$ cat src/rtl/vga_scan_controller.sv
// vga_scan_controller: pixel-tick divider, h/v scan, registered VGA syncs/colour and frame-synchronous image select.
// Optional feature macro VGA_TEST_PATTERN_EN adds a test_mode input that replaces rgb_in with 8 vertical colour bars.
module vga_scan_controller #(
    parameter int CLK_DIV  = 4,
    parameter int H_ACTIVE = 640,
    parameter int H_FP     = 16,
    parameter int H_SYNC   = 96,
    parameter int H_BP     = 48,
    parameter int V_ACTIVE = 480,
    parameter int V_FP     = 10,
    parameter int V_SYNC   = 2,
    parameter int V_BP     = 33,
    parameter bit SYNC_POL = 1'b0
) (
    input  logic        clk,
    input  logic        rst_n,
    input  logic        next_image,
`ifdef VGA_TEST_PATTERN_EN
    input  logic        test_mode,
`endif
    input  logic [11:0] rgb_in,
    output logic [9:0]  h_count,
    output logic [9:0]  v_count,
    output logic [3:0]  image_index,
    output logic        pix_tick,
    output logic        frame_start,
    output logic        vga_hsync,
    output logic        vga_vsync,
    output logic [3:0]  vga_r,
    output logic [3:0]  vga_g,
    output logic [3:0]  vga_b
);
    localparam int DW = (CLK_DIV > 1) ? $clog2(CLK_DIV) : 1;
    localparam logic [DW-1:0] DIV_LAST = DW'(CLK_DIV - 1);
    localparam logic [9:0] H_ACT   = 10'(H_ACTIVE);
    localparam logic [9:0] H_SS    = 10'(H_ACTIVE + H_FP);
    localparam logic [9:0] H_SE    = 10'(H_ACTIVE + H_FP + H_SYNC - 1);
    localparam logic [9:0] H_LAST  = 10'(H_ACTIVE + H_FP + H_SYNC + H_BP - 1);
    localparam logic [9:0] V_ACT   = 10'(V_ACTIVE);
    localparam logic [9:0] V_SS    = 10'(V_ACTIVE + V_FP);
    localparam logic [9:0] V_SE    = 10'(V_ACTIVE + V_FP + V_SYNC - 1);
    localparam logic [9:0] V_LAST  = 10'(V_ACTIVE + V_FP + V_SYNC + V_BP - 1);
    localparam logic [9:0] BAR_W   = 10'(H_ACTIVE / 8);

    logic [DW-1:0] div_q, div_d;
    logic [9:0]    h_q, h_d, v_q, v_d;
    logic [3:0]    idx_q, idx_d;
    logic          pend_q, pend_d, fs_q, fs_d, hs_q, hs_d, vs_q, vs_d;
    logic [11:0]   rgb_q, rgb_d, src;
    logic          tick, h_last, v_last, wrap, active;
    logic [2:0]    bar;

    assign tick   = (div_q == DIV_LAST);
    assign h_last = (h_q == H_LAST);
    assign v_last = (v_q == V_LAST);
    assign wrap   = tick && h_last && v_last;
    assign active = (h_q < H_ACT) && (v_q < V_ACT);
    assign bar    = 3'(h_q / BAR_W);
`ifdef VGA_TEST_PATTERN_EN
    assign src    = test_mode ? {{4{bar[2]}}, {4{bar[1]}}, {4{bar[0]}}} : rgb_in;
`else
    assign src    = rgb_in;
`endif

    // Next-state: divider, scan counters, image select and the one-pixel-late output stage
    always_comb begin
        div_d  = tick ? '0 : div_q + 1'b1;
        h_d    = tick ? (h_last ? '0 : h_q + 10'd1) : h_q;
        v_d    = (tick && h_last) ? (v_last ? '0 : v_q + 10'd1) : v_q;
        pend_d = wrap ? 1'b0 : (pend_q | next_image);
        idx_d  = (wrap && (pend_q || next_image)) ? idx_q + 4'd1 : idx_q;
        fs_d   = wrap;
        rgb_d  = tick ? (active ? src : 12'h000) : rgb_q;
        hs_d   = tick ? ((h_q >= H_SS && h_q <= H_SE) ? SYNC_POL : ~SYNC_POL) : hs_q;
        vs_d   = tick ? ((v_q >= V_SS && v_q <= V_SE) ? SYNC_POL : ~SYNC_POL) : vs_q;
    end

    // State registers with asynchronous active-low reset
    always_ff @(posedge clk or negedge rst_n) begin
        if (!rst_n) begin
            div_q  <= '0;
            h_q    <= '0;
            v_q    <= '0;
            idx_q  <= '0;
            pend_q <= 1'b0;
            fs_q   <= 1'b0;
            rgb_q  <= '0;
            hs_q   <= ~SYNC_POL;
            vs_q   <= ~SYNC_POL;
        end else begin
            div_q  <= div_d;
            h_q    <= h_d;
            v_q    <= v_d;
            idx_q  <= idx_d;
            pend_q <= pend_d;
            fs_q   <= fs_d;
            rgb_q  <= rgb_d;
            hs_q   <= hs_d;
            vs_q   <= vs_d;
        end
    end

    assign h_count     = h_q;
    assign v_count     = v_q;
    assign image_index = idx_q;
    assign pix_tick    = tick;
    assign frame_start = fs_q;
    assign vga_hsync   = hs_q;
    assign vga_vsync   = vs_q;
    assign {vga_r, vga_g, vga_b} = rgb_q;
endmodule
$ cat config.mk
export PLATFORM = asap7
export DESIGN_NAME = vga_scan_controller
export DESIGN_NICKNAME = d
export VERILOG_FILES = /design/src/rtl/vga_scan_controller.sv
export SDC_FILE = /design/constraint.sdc
export NUM_CORES = 1
export LEC_CHECK = 0
export ABC_AREA = 0
export BUFFER_PORTS_ARGS = -buffer_cell BUFx2_ASAP7_75t_R
export CAP_MARGIN = 25
export CORE_UTILIZATION = 40
export CORNER = WC
export DETAILED_ROUTE_END_ITERATION = 7
export GPL_TIMING_DRIVEN = 1
export PLACE_DENSITY = 0.75
export SYNTH_ARGS = -nofsm -noshare
export SYNTH_HDL_FRONTEND = slang
export SYNTH_SLANG_ARGS = --single-unit
export TNS_END_PERCENT = 1
$ cat constraint.sdc
# times in ps, capacitances in fF
create_clock -name clk -period 710 [get_ports clk]
set_input_delay 71 -clock clk [delete_from_list [all_inputs] [get_ports clk]]
set_output_delay 71 -clock clk [all_outputs]
set_load 0.5 [all_outputs]
Word-level counts from Yosys, hierarchy flattened
Index checks and enable logic that the tools add are counted.
{"block": "totals", "in_bits": 15, "register_bits": 42}
{"block": "op_classes", "magnitude_cmp": 6, "addsub": 4, "muxes": 7, "n_reduce_logical": 7, "bitwise": 1, "n_eq_ne": 3}
{"cell": "adder 10 x 1 -> 10 bit (second input constant)", "count": 2}
{"cell": "== test 10 bit (second input constant)", "count": 2}
{"cell": "two-way mux 10 bit", "count": 2}
{"cell": "two-way mux 12 bit", "count": 1}
{"cell": ">= comparator 10 bit (second input constant)", "count": 1}
{"cell": ">= comparator 10 x 9 -> 1 bit (second input constant)", "count": 1}
{"cell": "<= comparator 10 bit (second input constant)", "count": 1}
{"cell": "<= comparator 10 x 9 -> 1 bit (second input constant)", "count": 1}
{"cell": "less-than comparator 10 bit (second input constant)", "count": 1}
{"cell": "less-than comparator 10 x 9 -> 1 bit (second input constant)", "count": 1}
{"cell": "logical AND 1 bit", "count": 6}
{"cell": "adder 4 x 1 -> 4 bit (second input constant)", "count": 1}
{"cell": "two-way mux 1 bit", "count": 3}
{"cell": "adder 2 x 1 -> 2 bit (second input constant)", "count": 1}
{"cell": "== test 2 bit (second input constant)", "count": 1}
{"cell": "two-way mux 2 bit", "count": 1}
{"cell": "logical OR 1 bit", "count": 1}
{"cell": "bitwise OR 1 bit", "count": 1}

Depth between registers and ports, before layout
Gate-level depths: netlist of the first run.
{"block": "logic_depth", "word_depth": 4, "mapped_depth": 5}

Worst setup path after synthesis of the first run
OpenSTA, ideal clock, no wires.
{"block": "synth_path", "path_kind": "register to register", "from": "register div_q[0]", "to": "register v_q[7] (netlist: v_count[7])", "setup_ps": 37.2, "arrival_time_ps": 387.6, "t_required_ps": 672.8, "slack_ps": 285.2, "period_less_slack_ps": 424.8, "stages_incl_launch_ff": 5, "path_cell_list": "DFFASRHQNx1 > OR5x1 > OR5x1 > OR5x1 > XNOR2x1"}
{"block": "synth_between", "elab_chain_cells": 2}
{"item": "start, declared", "line": "45", "rtl": "logic [DW-1:0] div_q, div_d;"}
{"item": "start signal, assigned", "line": "91", "rtl": "div_q <= div_d;"}
{"item": "== test 2 bit", "line": "53", "rtl": "assign tick = (div_q == DIV_LAST);"}
{"item": "logical AND 1 bit", "line": "69", "rtl": "v_d = (tick && h_last) ? (v_last ? '0 : v_q + 10'd1) : v_q;"}
{"item": "end signal, assigned", "line": "93", "rtl": "v_q <= v_d;"}
{"item": "end, declared", "line": "46", "rtl": "logic [9:0] h_q, h_d, v_q, v_d;"}
Every way passes these cells.
A chain may end at the register's enable or synchronous reset.

Worst setup path in the final report of the first run
{"block": "layout_path", "from": "register div_q[0]", "to": "register v_q[4] (netlist: v_count[4])"}
Same word-level chain as after synthesis.

==> results of run 1 <==
==> placed cells by master (no fill, tap or decap), types with 7 or more instances in the layout <==
cell type	instances
OR3x1	10
OR5x1	7
BUFx2	62
INVx1	42
TIEHIx1	42
AND4x1	7
DFFASRHQNx1	42
XNOR2x2	9
OR4x1	7
AO22x1	12
==> state kept, by name (all words and copies together) (netlist names), 2 cells and up <==
register,flops
rgb_q,12
div_q,2
v_count,10
h_count,10
image_index,4
==> power by group through the flow <==
stage          Sequential, mW  Combinational [mW]  Clock (mW)
2_1_floorplan          0.0398             0.00257           0
3_3_place_gp           0.0398             0.00576           0
3_5_place_dp           0.0398             0.00581           0
4_1_cts                0.0386             0.00584      0.0330
5_1_grt                0.0386             0.00645      0.0347
6_report               0.0386             0.00597      0.0323
==> worst max-delay path, cell delays in order, from the launching register on <==
cell and delay [ps]:
DFFASRHQNx1 125, OR5x1 94, OR3x1 104, OR4x1 75, XNOR2x2 45
==> cell type report <==
type,instances,area [um^2]
Inverter,43,1.90
Tap cell,62,1.81
Multi-Input combinational cell,103,11.9
Timing Repair Buffer,57,4.16
Tie cell,42,1.84
Clock inverter,1,0.0875
Clock buffer,7,0.744
Fill cell,400,34.0
Sequential cell,42,15.9
==> kinds of logic after synthesis <==
family,Yosys count,synth area share
AND/OR/NAND/NOR,57,0.182
buffers and inverters,50,0.0799
flip-flops,42,0.526
AO/OA/AOI/OAI,30,0.124
XOR/XNOR,16,0.0876
other,1,0.00144
==> worst max path at each step <==
stage	from	slack (ps)	endpoint
6_report	div_q[0]$_DFF_PN0_	240	v_count[4]$_DFFE_PN0P_
5_1_grt	div_q[0]$_DFF_PN0_	226	v_count[4]$_DFFE_PN0P_
4_1_cts	div_q[0]$_DFF_PN0_	241	v_count[4]$_DFFE_PN0P_
3_5_place_dp	div_q[0]$_DFF_PN0_	253	v_count[4]$_DFFE_PN0P_
3_3_place_gp	div_q[0]$_DFF_PN0_	257	v_count[4]$_DFFE_PN0P_
2_1_floorplan	div_q[0]$_DFF_PN0_	285	v_count[7]$_DFFE_PN0P_
==> stage by stage <==
stage | instance area [um^2] | util | hold slack (ps) | worst slack [ps]
2_1_floorplan | 32.1 | - | 28.2 | 285
3_3_place_gp | 37.4 | 0.517 | 84.8 | 257
3_5_place_dp | 37.4 | 0.517 | 86.7 | 253
4_1_cts | 38.2 | 0.528 | 4.61 | 241
5_1_grt | 38.4 | 0.530 | 0.862 | 226
6_report | 38.4 | 0.530 | 4.11 | 240
==> metal layers <==
layer  up-vias  track usage  share of wire
M1         802            -              -
M2        1209        0.146           0.36
M3         152        0.128           0.48
M4          27       0.0281           0.13
M5           0       0.0191          0.029
M6           0            0              0
M7           -            0              0
==> out/results.ini, run 1 <==
[clock_tree]
cts_max_path_buffers=2
postCtsSetupBuffers=0
postCtsResizedCells=0
clk_latency_ps=81
cts_buffers=5
cts_hold_buf=0
clk_pin_slew_worst_paths_ps=59
htreeDepth=2
cts_tree=built
cts.sinks=42
root_buffer=BUFx2

[yosys]
synthArstFlopShare=1.00
ys_ff_latch=42
netlist_instances=196
synthTopCellsByArea=DFFASRHQNx1, INVx1, AO22x1
synth.largest_area_cell=DFFASRHQNx1
synth.cell_area_um2=30.3
ys_dominant_reg_cell=DFFASRHQNx1
avgSynthCellArea_um2=0.155
yosysSeqAreaShare=0.526
yosys_warnings=1
netlist-cell-type-count=27
yosys-top-cells-count=DFFASRHQNx1, INVx1, AO22x1
yosysTopAreaCellShare=0.526

[finish]
final_cells=357
drive_gt1_frac=0.302
diodes=0
nets=309
area_delta_synth_final_pct=26.6

[die]
die_w_um=10.7
row_count=31
die_h_um=10.7
core_um2=72.3
boundaryPins=55
dieArea_um2=115
start_util=0.419

[detailed_routing]
vias=2190
totalWireLength_um=594
drc=0
first_pass_iters=3
ant_nets=0
wl_m2_um=211
via_per_inst=6.13
wl_m4_um=80
wl_m3_um=284
wire_per_inst_um=1.66
drt_iter0_drc=55

[sta]
drv_slew=0
worst_slew_margin_rel=0.461
post-route-period-util=0.662
max_clock_freq_mhz=2130
hold_viol_final=0
setup_tns_ps=0
fin_skew_ps=8.38
fin_crit_ps=470
rsz0062_at_grt=no
worst_pin_slew_ps=173
finalSetupViolCount=0

[power]
power_frac_seq=0.502
p_clk_frac=0.420
vdd_drop_max_mv=0.668
internal_power_uw=55.1
p_per_area_nw_per_um2=2000
p_switching_uw=21.4
switching_share=0.278
leakagePower_nw=394
comb_power_share=0.078
power.total_uw=76.8

[placement]
dp.cells=347
gp_congestion=0.501
hpwlAfterDp_um=460
io_buffers=54

[worst_setup_path]
worst_setup_path_start_kind=flop
arrival_ps=526
r2r_slack_ps=240
required_ps=766
worstSetupPathType=flop to flop
end_kind=flop
r2r-start=div_q[0]$_DFF_PN0_
worstPathMaxFanout=15
r2r_end=v_count[4]$_DFFE_PN0P_
reg2reg_depth=4

[global_routing]
grt_pass1_wl_um=952
grt_pass1_vias=2001
gr-total-overflow=0
grtUsageTotal=0.0656
grt_max_degree=27

[hold_path]
holdCritPathClass=primary input to async pin

[flow_run]
max-cap-violations=0

[outcome]
outcome=finished clean

(Power assumes the default switching activity.)
==> run 2: changes to the inputs <==
- ABC_AREA: 0 -> 1
- PLACE_DENSITY: 0.75 -> 0.77
- clock period: 710 -> 395 ps (I/O delays scaled with it)
==> run 2 against run 1 <==
Net effect:
- synthesized area increased by 12%
- cell count rose by 18%
- worst hold slack got worse by 0.57 ps
- clock skew is 0.068 ps higher
- setup slack got worse by 230 ps
- register-to-register slack got worse by 230 ps
- final area up 16%
- count of clock-buffer cells in the layout down 1
- critical path depth increased by 3
- first-iteration DRC count decreased by 7.3%
==> out/results.ini, run 2 <==
[placement]
hpwlAfterDp_um=487  ; +5.8%
gp_congestion=0.557  ; +11%
placed_cell_area_um2=42.1  ; +13%
dp_slack_ps=10.2  ; -243 ps
io_buffers=54  ; unchanged

[yosys]
yosysMostFrequentCell=DFFASRHQNx1
synth.cell_area_um2=33.8  ; +12%
yosys-top-cells-count=DFFASRHQNx1, INVx1, NAND2x1
yosys_warnings=1  ; unchanged
netlist_instances=225  ; +15%
yosysSeqAreaShare=0.471  ; -0.0544
ys_dominant_reg_cell=DFFASRHQNx1
avgSynthCellArea_um2=0.150  ; -2.8%
synth.largest_area_cell=DFFASRHQNx1
synthArstFlopShare=1.00  ; unchanged
netlist-cell-type-count=31  ; +15%
ys_ff_latch=42  ; unchanged
yosysTopAreaCellShare=0.471  ; -0.0544
synthTopCellsByArea=DFFASRHQNx1, NAND2x1, XOR2x2

[finish]
design_area_um2=44.5  ; +16%
area_delta_synth_final_pct=31.7
layout_common_cells=BUFx2, DFFASRHQNx1, TIEHIx1, INVx1, NAND2x1
final_common_cell=BUFx2
drive_gt1_frac=0.379  ; +0.0775
largest_register_ffs=12  ; unchanged
nets=372  ; +20%
diodes=0  ; unchanged
regMostFlops=rgb_q
regArea_um2=15.9  ; unchanged
fillers=412  ; +3.0%
multi_input_area_um2=15.4  ; +29%

[worst_setup_path]
crit_chain=INVx4 -> NOR2x2 -> NAND3x2 -> NOR2x2 -> NAND2x2 -> NOR2x2 -> XOR2x2
crit_slowest_cell=DFFASRHQNx1
worstPathMaxFanout=10  ; -5
required_ps=448  ; -318 ps
crit_path_frequent_cell=NOR2x2
worstSetupPathType=flop to flop
arrival_ps=438  ; -88 ps
worst_setup_path_start_kind=flop
end_kind=flop
cp_slowest_stage_delay_ps=123  ; -2 ps

[global_routing]
grtUsageTotal=0.0638  ; -0.00175
grt_pass1_vias=2332  ; +17%
grt_max_degree=31  ; +15%
grt_pass1_wl_um=1030  ; +8.1%
gr-total-overflow=0  ; unchanged

[die]
dieArea_um2=125  ; +9.3%
start_util=0.416  ; -0.00332
boundaryPins=55  ; unchanged
row_count=33  ; +6.5%
core_um2=81.3  ; +12%
die_w_um=11.2  ; +4.6%
die_h_um=11.2  ; +4.6%

[sta]
setup_tns_ps=0  ; unchanged
max_clock_freq_mhz=2600  ; +22%
hold_viol_final=0  ; unchanged
fin_skew_ps=8.45  ; +0.0684 ps
worst_slew_margin_rel=0.461  ; about the same
fin_crit_ps=385  ; -84.5 ps
worst_pin_slew_ps=173  ; -0.0500 ps
finalSetupViolCount=0  ; unchanged
rsz0062_at_grt=yes
drv_slew=0  ; unchanged
post-route-period-util=0.975  ; +0.314
finalWorstSetupSlack_ps=9.74  ; -230 ps

[outcome]
outcome=finished clean

[detailed_routing]
totalWireLength_um=612  ; +3.0%
via_per_inst=5.63  ; -8.3%
wire_per_inst_um=1.45  ; -13%
first_pass_iters=2  ; -1
wl_m2_um=206  ; -2.4%
vias=2374  ; +8.4%
drc=0  ; unchanged
ant_nets=0  ; unchanged
drt_iter0_drc=51  ; -7.3%
wl_m3_um=307  ; +8.1%
wl_m4_um=52  ; -35%

[clock_tree]
clk_pin_slew_worst_paths_ps=51  ; -8 ps
cts_buffers=5  ; unchanged
cts.sinks=42  ; unchanged
clk_latency_ps=80  ; -2 ps
cts_tree=built
htreeDepth=2  ; unchanged
root_buffer=BUFx2
cts_max_path_buffers=2  ; unchanged

[flow_run]
max-cap-violations=0  ; unchanged

[hold_path]
holdCritPathClass=primary input to async pin

[power]
leakagePower_nw=505  ; +28%
power.total_uw=126  ; +65%
vdd_drop_max_mv=0.924  ; +38%
p_per_area_nw_per_um2=2840  ; +42%

==> run 2: cell types whose count changed after synthesis, sizes merged, moves of 7 or more <==
cell,previous run,this run
NAND3,0,10
OAI22,0,12
OR5,7,0
NOR2,6,25
OR3,10,3
NAND2,4,25
AO22,12,0
XOR2,1,12
XNOR2,15,0
==> run 2: layout make-up <==
class	instances	share of cell area
Inverter	46	0.0485
Timing Repair Buffer	88	0.151
Clock buffer	6	0.0121
Multi-Input combinational cell	132	0.347
Tie cell	42	0.0413
Sequential cell	42	0.358
Tap cell	66	0.0432
==> run 2: power breakdown <==
group / switching, mW / internal (mW) / total, mW
Sequential: 0.00109 / 0.0680 / 0.0692
Clock: 0.0283 / 0.0168 / 0.0451
Combinational: 0.00654 / 0.00521 / 0.0121
Total: 0.0359 / 0.0900 / 0.126
==> run 2: per-layer routing <==
layer,track usage,part of all wire,vias up
M1,-,-,918
M2,0.126,0.34,1276
M3,0.130,0.50,134
M4,0.0208,0.085,46
M5,0.0361,0.074,0
M6,0,0,0
M7,0,0,-
==> run 2: kinds of logic after synthesis <==
group / share of synthesized area
AND/OR/NAND/NOR: 0.279
buffers and inverters: 0.0751
flip-flops: 0.471
AO/OA/AOI/OAI: 0.116
XOR/XNOR: 0.0569
other: 0.00129
==> run 2: worst max-delay path: cells and delay by family (launching register included) <==
kind          cells  cell delay, ps
xor+xnor          1              51
buf+inv           1              26
flops             1             123
simple gates      5             157
==> run 2: final timing paths <==
check | cells past startpoint | from | to | slack [ps]
setup / recovery | 7 | h_count[5]$_DFFE_PN0P_ | v_count[7]$_DFFE_PN0P_ | 10
hold / removal | 2 | rst_n | rgb_q[5]$_DFFE_PN0P_ | 4
setup reg to reg | 7 | h_count[5]$_DFFE_PN0P_ | v_count[7]$_DFFE_PN0P_ | 10
hold reg to reg | 1 | vga_vsync$_DFFE_PN1P_ | vga_vsync$_DFFE_PN1P_ | 80
max in group asynchronous | 3 | rst_n | v_count[6]$_DFFE_PN0P_ | 252
min in group clk | 4 | rgb_in[6] | rgb_q[6]$_DFFE_PN0P_ | 12
==> run 2: stage by stage <==
step	cells	util	hold WS (ps)
after global placement	395	0.518	77.4
after detailed placement	395	0.518	78.3
after floorplan	266	-	-3.34
after CTS	416	0.539	1.53
final	422	0.547	3.54
after global routing	422	0.547	1.74
==> run 2: timing repair <==
| item | CTS | global route |
|---|---|---|
| setup buffers | 1 | 6 |
| pin swaps | 0 | 1 |
| hold endpoints to repair | 35 | 0 |
| gates resized for setup | 2 | 2 |
| endpoints found under the setup margin | 1 | 16 |
| hold buffers | 14 | 0 |
==> run 3: changes to the inputs <==
- clock period: 395 -> 320 ps (I/O delays scaled with it)
==> run 3 against run 2 <==
Net effect:
- the flow now finishes with violations (negative setup slack)
- via count up 10%
- final area up 14%
- fmax up 4.5%
- clock skew down 0.49 ps
- non-clock buffer count up 61
- critical path depth down 1
- setup slack worse by 58 ps
- utilization up 7.5 points
- flip-flop and latch count unchanged
- worst hold slack better by 3.5 ps
- die area unchanged
- global-route usage up 0.59 points
==> out/results.ini, run 3 (synthesized netlist as in run 2, its figures left out) <==
[outcome]
outcome=complete, but fails checks
violations=negative setup slack

[clock_tree]
cts.sinks=42  ; unchanged
clk_pin_slew_worst_paths_ps=55  ; +4 ps
cts_buffers=5  ; unchanged
clk_latency_ps=80  ; about the same
root_buffer=BUFx2
htreeDepth=2  ; unchanged
cts_max_path_buffers=2  ; unchanged
cts_tree=built

[sta]
post-route-period-util=1.15  ; +0.177
rsz0062_at_grt=yes
finalWorstSetupSlack_ps=-48.6  ; -58.4 ps
max_clock_freq_mhz=2710  ; +4.5%
hold_viol_final=0  ; unchanged
fin_skew_ps=7.96  ; -0.487 ps
fin_crit_ps=369  ; -16.6 ps
worst_slew_margin_rel=0.685  ; +0.224
drv_slew=0  ; unchanged
worst_pin_slew_ps=101  ; -71.7 ps
finalSetupViolCount=39  ; +39

[global_routing]
grt_pass1_vias=2640  ; +13%
grt_max_degree=27  ; -13%
grt_pass1_wl_um=1130  ; +10%
gr-total-overflow=0  ; unchanged
grtUsageTotal=0.0697  ; +0.00589

[detailed_routing]
vias=2617  ; +10%
totalWireLength_um=688  ; +12%
via_per_inst=5.40  ; -4.1%
drc=0  ; unchanged
first_pass_iters=3  ; +1
ant_nets=0  ; unchanged
drt_iter0_drc=62  ; +22%
wire_per_inst_um=1.42  ; -2.2%

[power]
p_per_area_nw_per_um2=3420  ; +21%
p_switching_uw=47.5  ; +32%
switching_share=0.274  ; -0.00996
comb_power_share=0.099  ; +0.003
power.total_uw=173  ; +37%
leakagePower_nw=703  ; +39%
internal_power_uw=125  ; +39%
vdd_drop_max_mv=1.28  ; +38%
power_frac_seq=0.493  ; -0.054
p_clk_frac=0.408  ; +0.051

[die]
die_h_um=11.2  ; unchanged
row_count=33  ; unchanged
dieArea_um2=125  ; unchanged
start_util=0.416  ; unchanged
die_w_um=11.2  ; unchanged
boundaryPins=55  ; unchanged
core_um2=81.3  ; unchanged

[worst_setup_path]
worstPathMaxFanout=7  ; -3
worstSetupPathType=flop to flop
required_ps=374  ; -74 ps
end_kind=flop
crit_chain=NOR2x1 -> NAND3x2 -> NOR2x2 -> BUFx6f -> AND3x1 -> XOR2x2
arrival_ps=422  ; -16 ps
cp_slowest_stage_delay_ps=103  ; -20 ps
crit_slowest_cell=DFFASRHQNx1
worst_setup_path_start_kind=flop

[placement]
dp_slack_ps=-40.2  ; -50.5 ps
gp_congestion=0.552  ; -0.88%
dp.cells=450  ; +14%
io_buffers=54  ; unchanged
hpwlAfterDp_um=536  ; +10%

[finish]
regMostFlops=rgb_q
largest_register_ffs=12  ; unchanged
final_cells=485  ; +15%
layout_common_cells=BUFx2, DFFASRHQNx1, TIEHIx1, BUFx3, INVx1
drive_gt1_frac=0.511  ; +0.132
area_delta_synth_final_pct=49.7
final_common_cell=BUFx2
nets=433  ; +16%
diodes=0  ; unchanged

[hold_path]
holdCritPathClass=primary input to flop

[flow_run]
max-cap-violations=0  ; unchanged

## run 3: per-layer routing
metal,up-vias,wire (um),GRT usage
M1,1043,-,-
M2,1389,233,0.142
M3,140,369,0.147
M4,45,47,0.0159
M5,0,37,0.0351
M6,0,0,0
M7,-,0,0
## run 3: worst paths after layout
| kind | startpoint | cells after the start | slack, ps | endpoint |
|---|---|---|---|---|
| setup / recovery | h_count[1]$_DFFE_PN0P_ | 6 | -49 | v_count[4]$_DFFE_PN0P_ |
| hold / removal | rgb_in[0] | 4 | 7 | rgb_q[0]$_DFFE_PN0P_ |
| setup reg to reg | h_count[1]$_DFFE_PN0P_ | 6 | -49 | v_count[4]$_DFFE_PN0P_ |
| hold reg to reg | vga_vsync$_DFFE_PN1P_ | 1 | 80 | vga_vsync$_DFFE_PN1P_ |
| max in group asynchronous | rst_n | 4 | 225 | vga_hsync$_DFFE_PN1P_ |
| min in group asynchronous | rst_n | 4 | 24 | v_count[7]$_DFFE_PN0P_ |
## run 3: area by class of cell
type	instances	area (um^2)
multi-input combinational	132	15.4
sequential	42	15.9
inverter	46	2.39
tap	66	1.92
clock buffer	8	0.816
fill	395	30.7
tie	42	1.84
timing repair buffer	149	12.3
## run 3: metrics by stage
stage	setup TNS, ps	util	hold slack, ps	cell area [um^2]
global placement	-813	0.570	52.4	46.3
CTS	-1299	0.603	0.0678	49.0
finish	-1210	0.622	7.07	50.6
detailed placement	-913	0.570	51.7	46.3
floorplan	-966	-	-10.8	35.6
global route	-1731	0.622	1.45	50.6
## run 3: repair_timing
item                       CTS  global route
setup buffers                0             1
setup endpoints to repair   48            55
gates resized for setup     38            27
hold buffers                15            11
pin swaps                    0             3
hold endpoints to repair    26            20
## run 3: critical path: cells and delay by family (launching register included)
family | cells | cell delay, ps
xor+xnor | 1 | 48
buf+inv | 1 | 38
flops | 1 | 103
simple gates | 4 | 152
## run 3: power groups by stage
stage	combinational (mW)	sequential, mW	clock, mW
final	0.0172	0.0854	0.0707
after global routing	0.0183	0.0855	0.0756
after CTS	0.0152	0.0854	0.0714
after floorplan	0.00494	0.0879	0
after detailed placement	0.0126	0.0881	0
after global placement	0.0125	0.0880	0
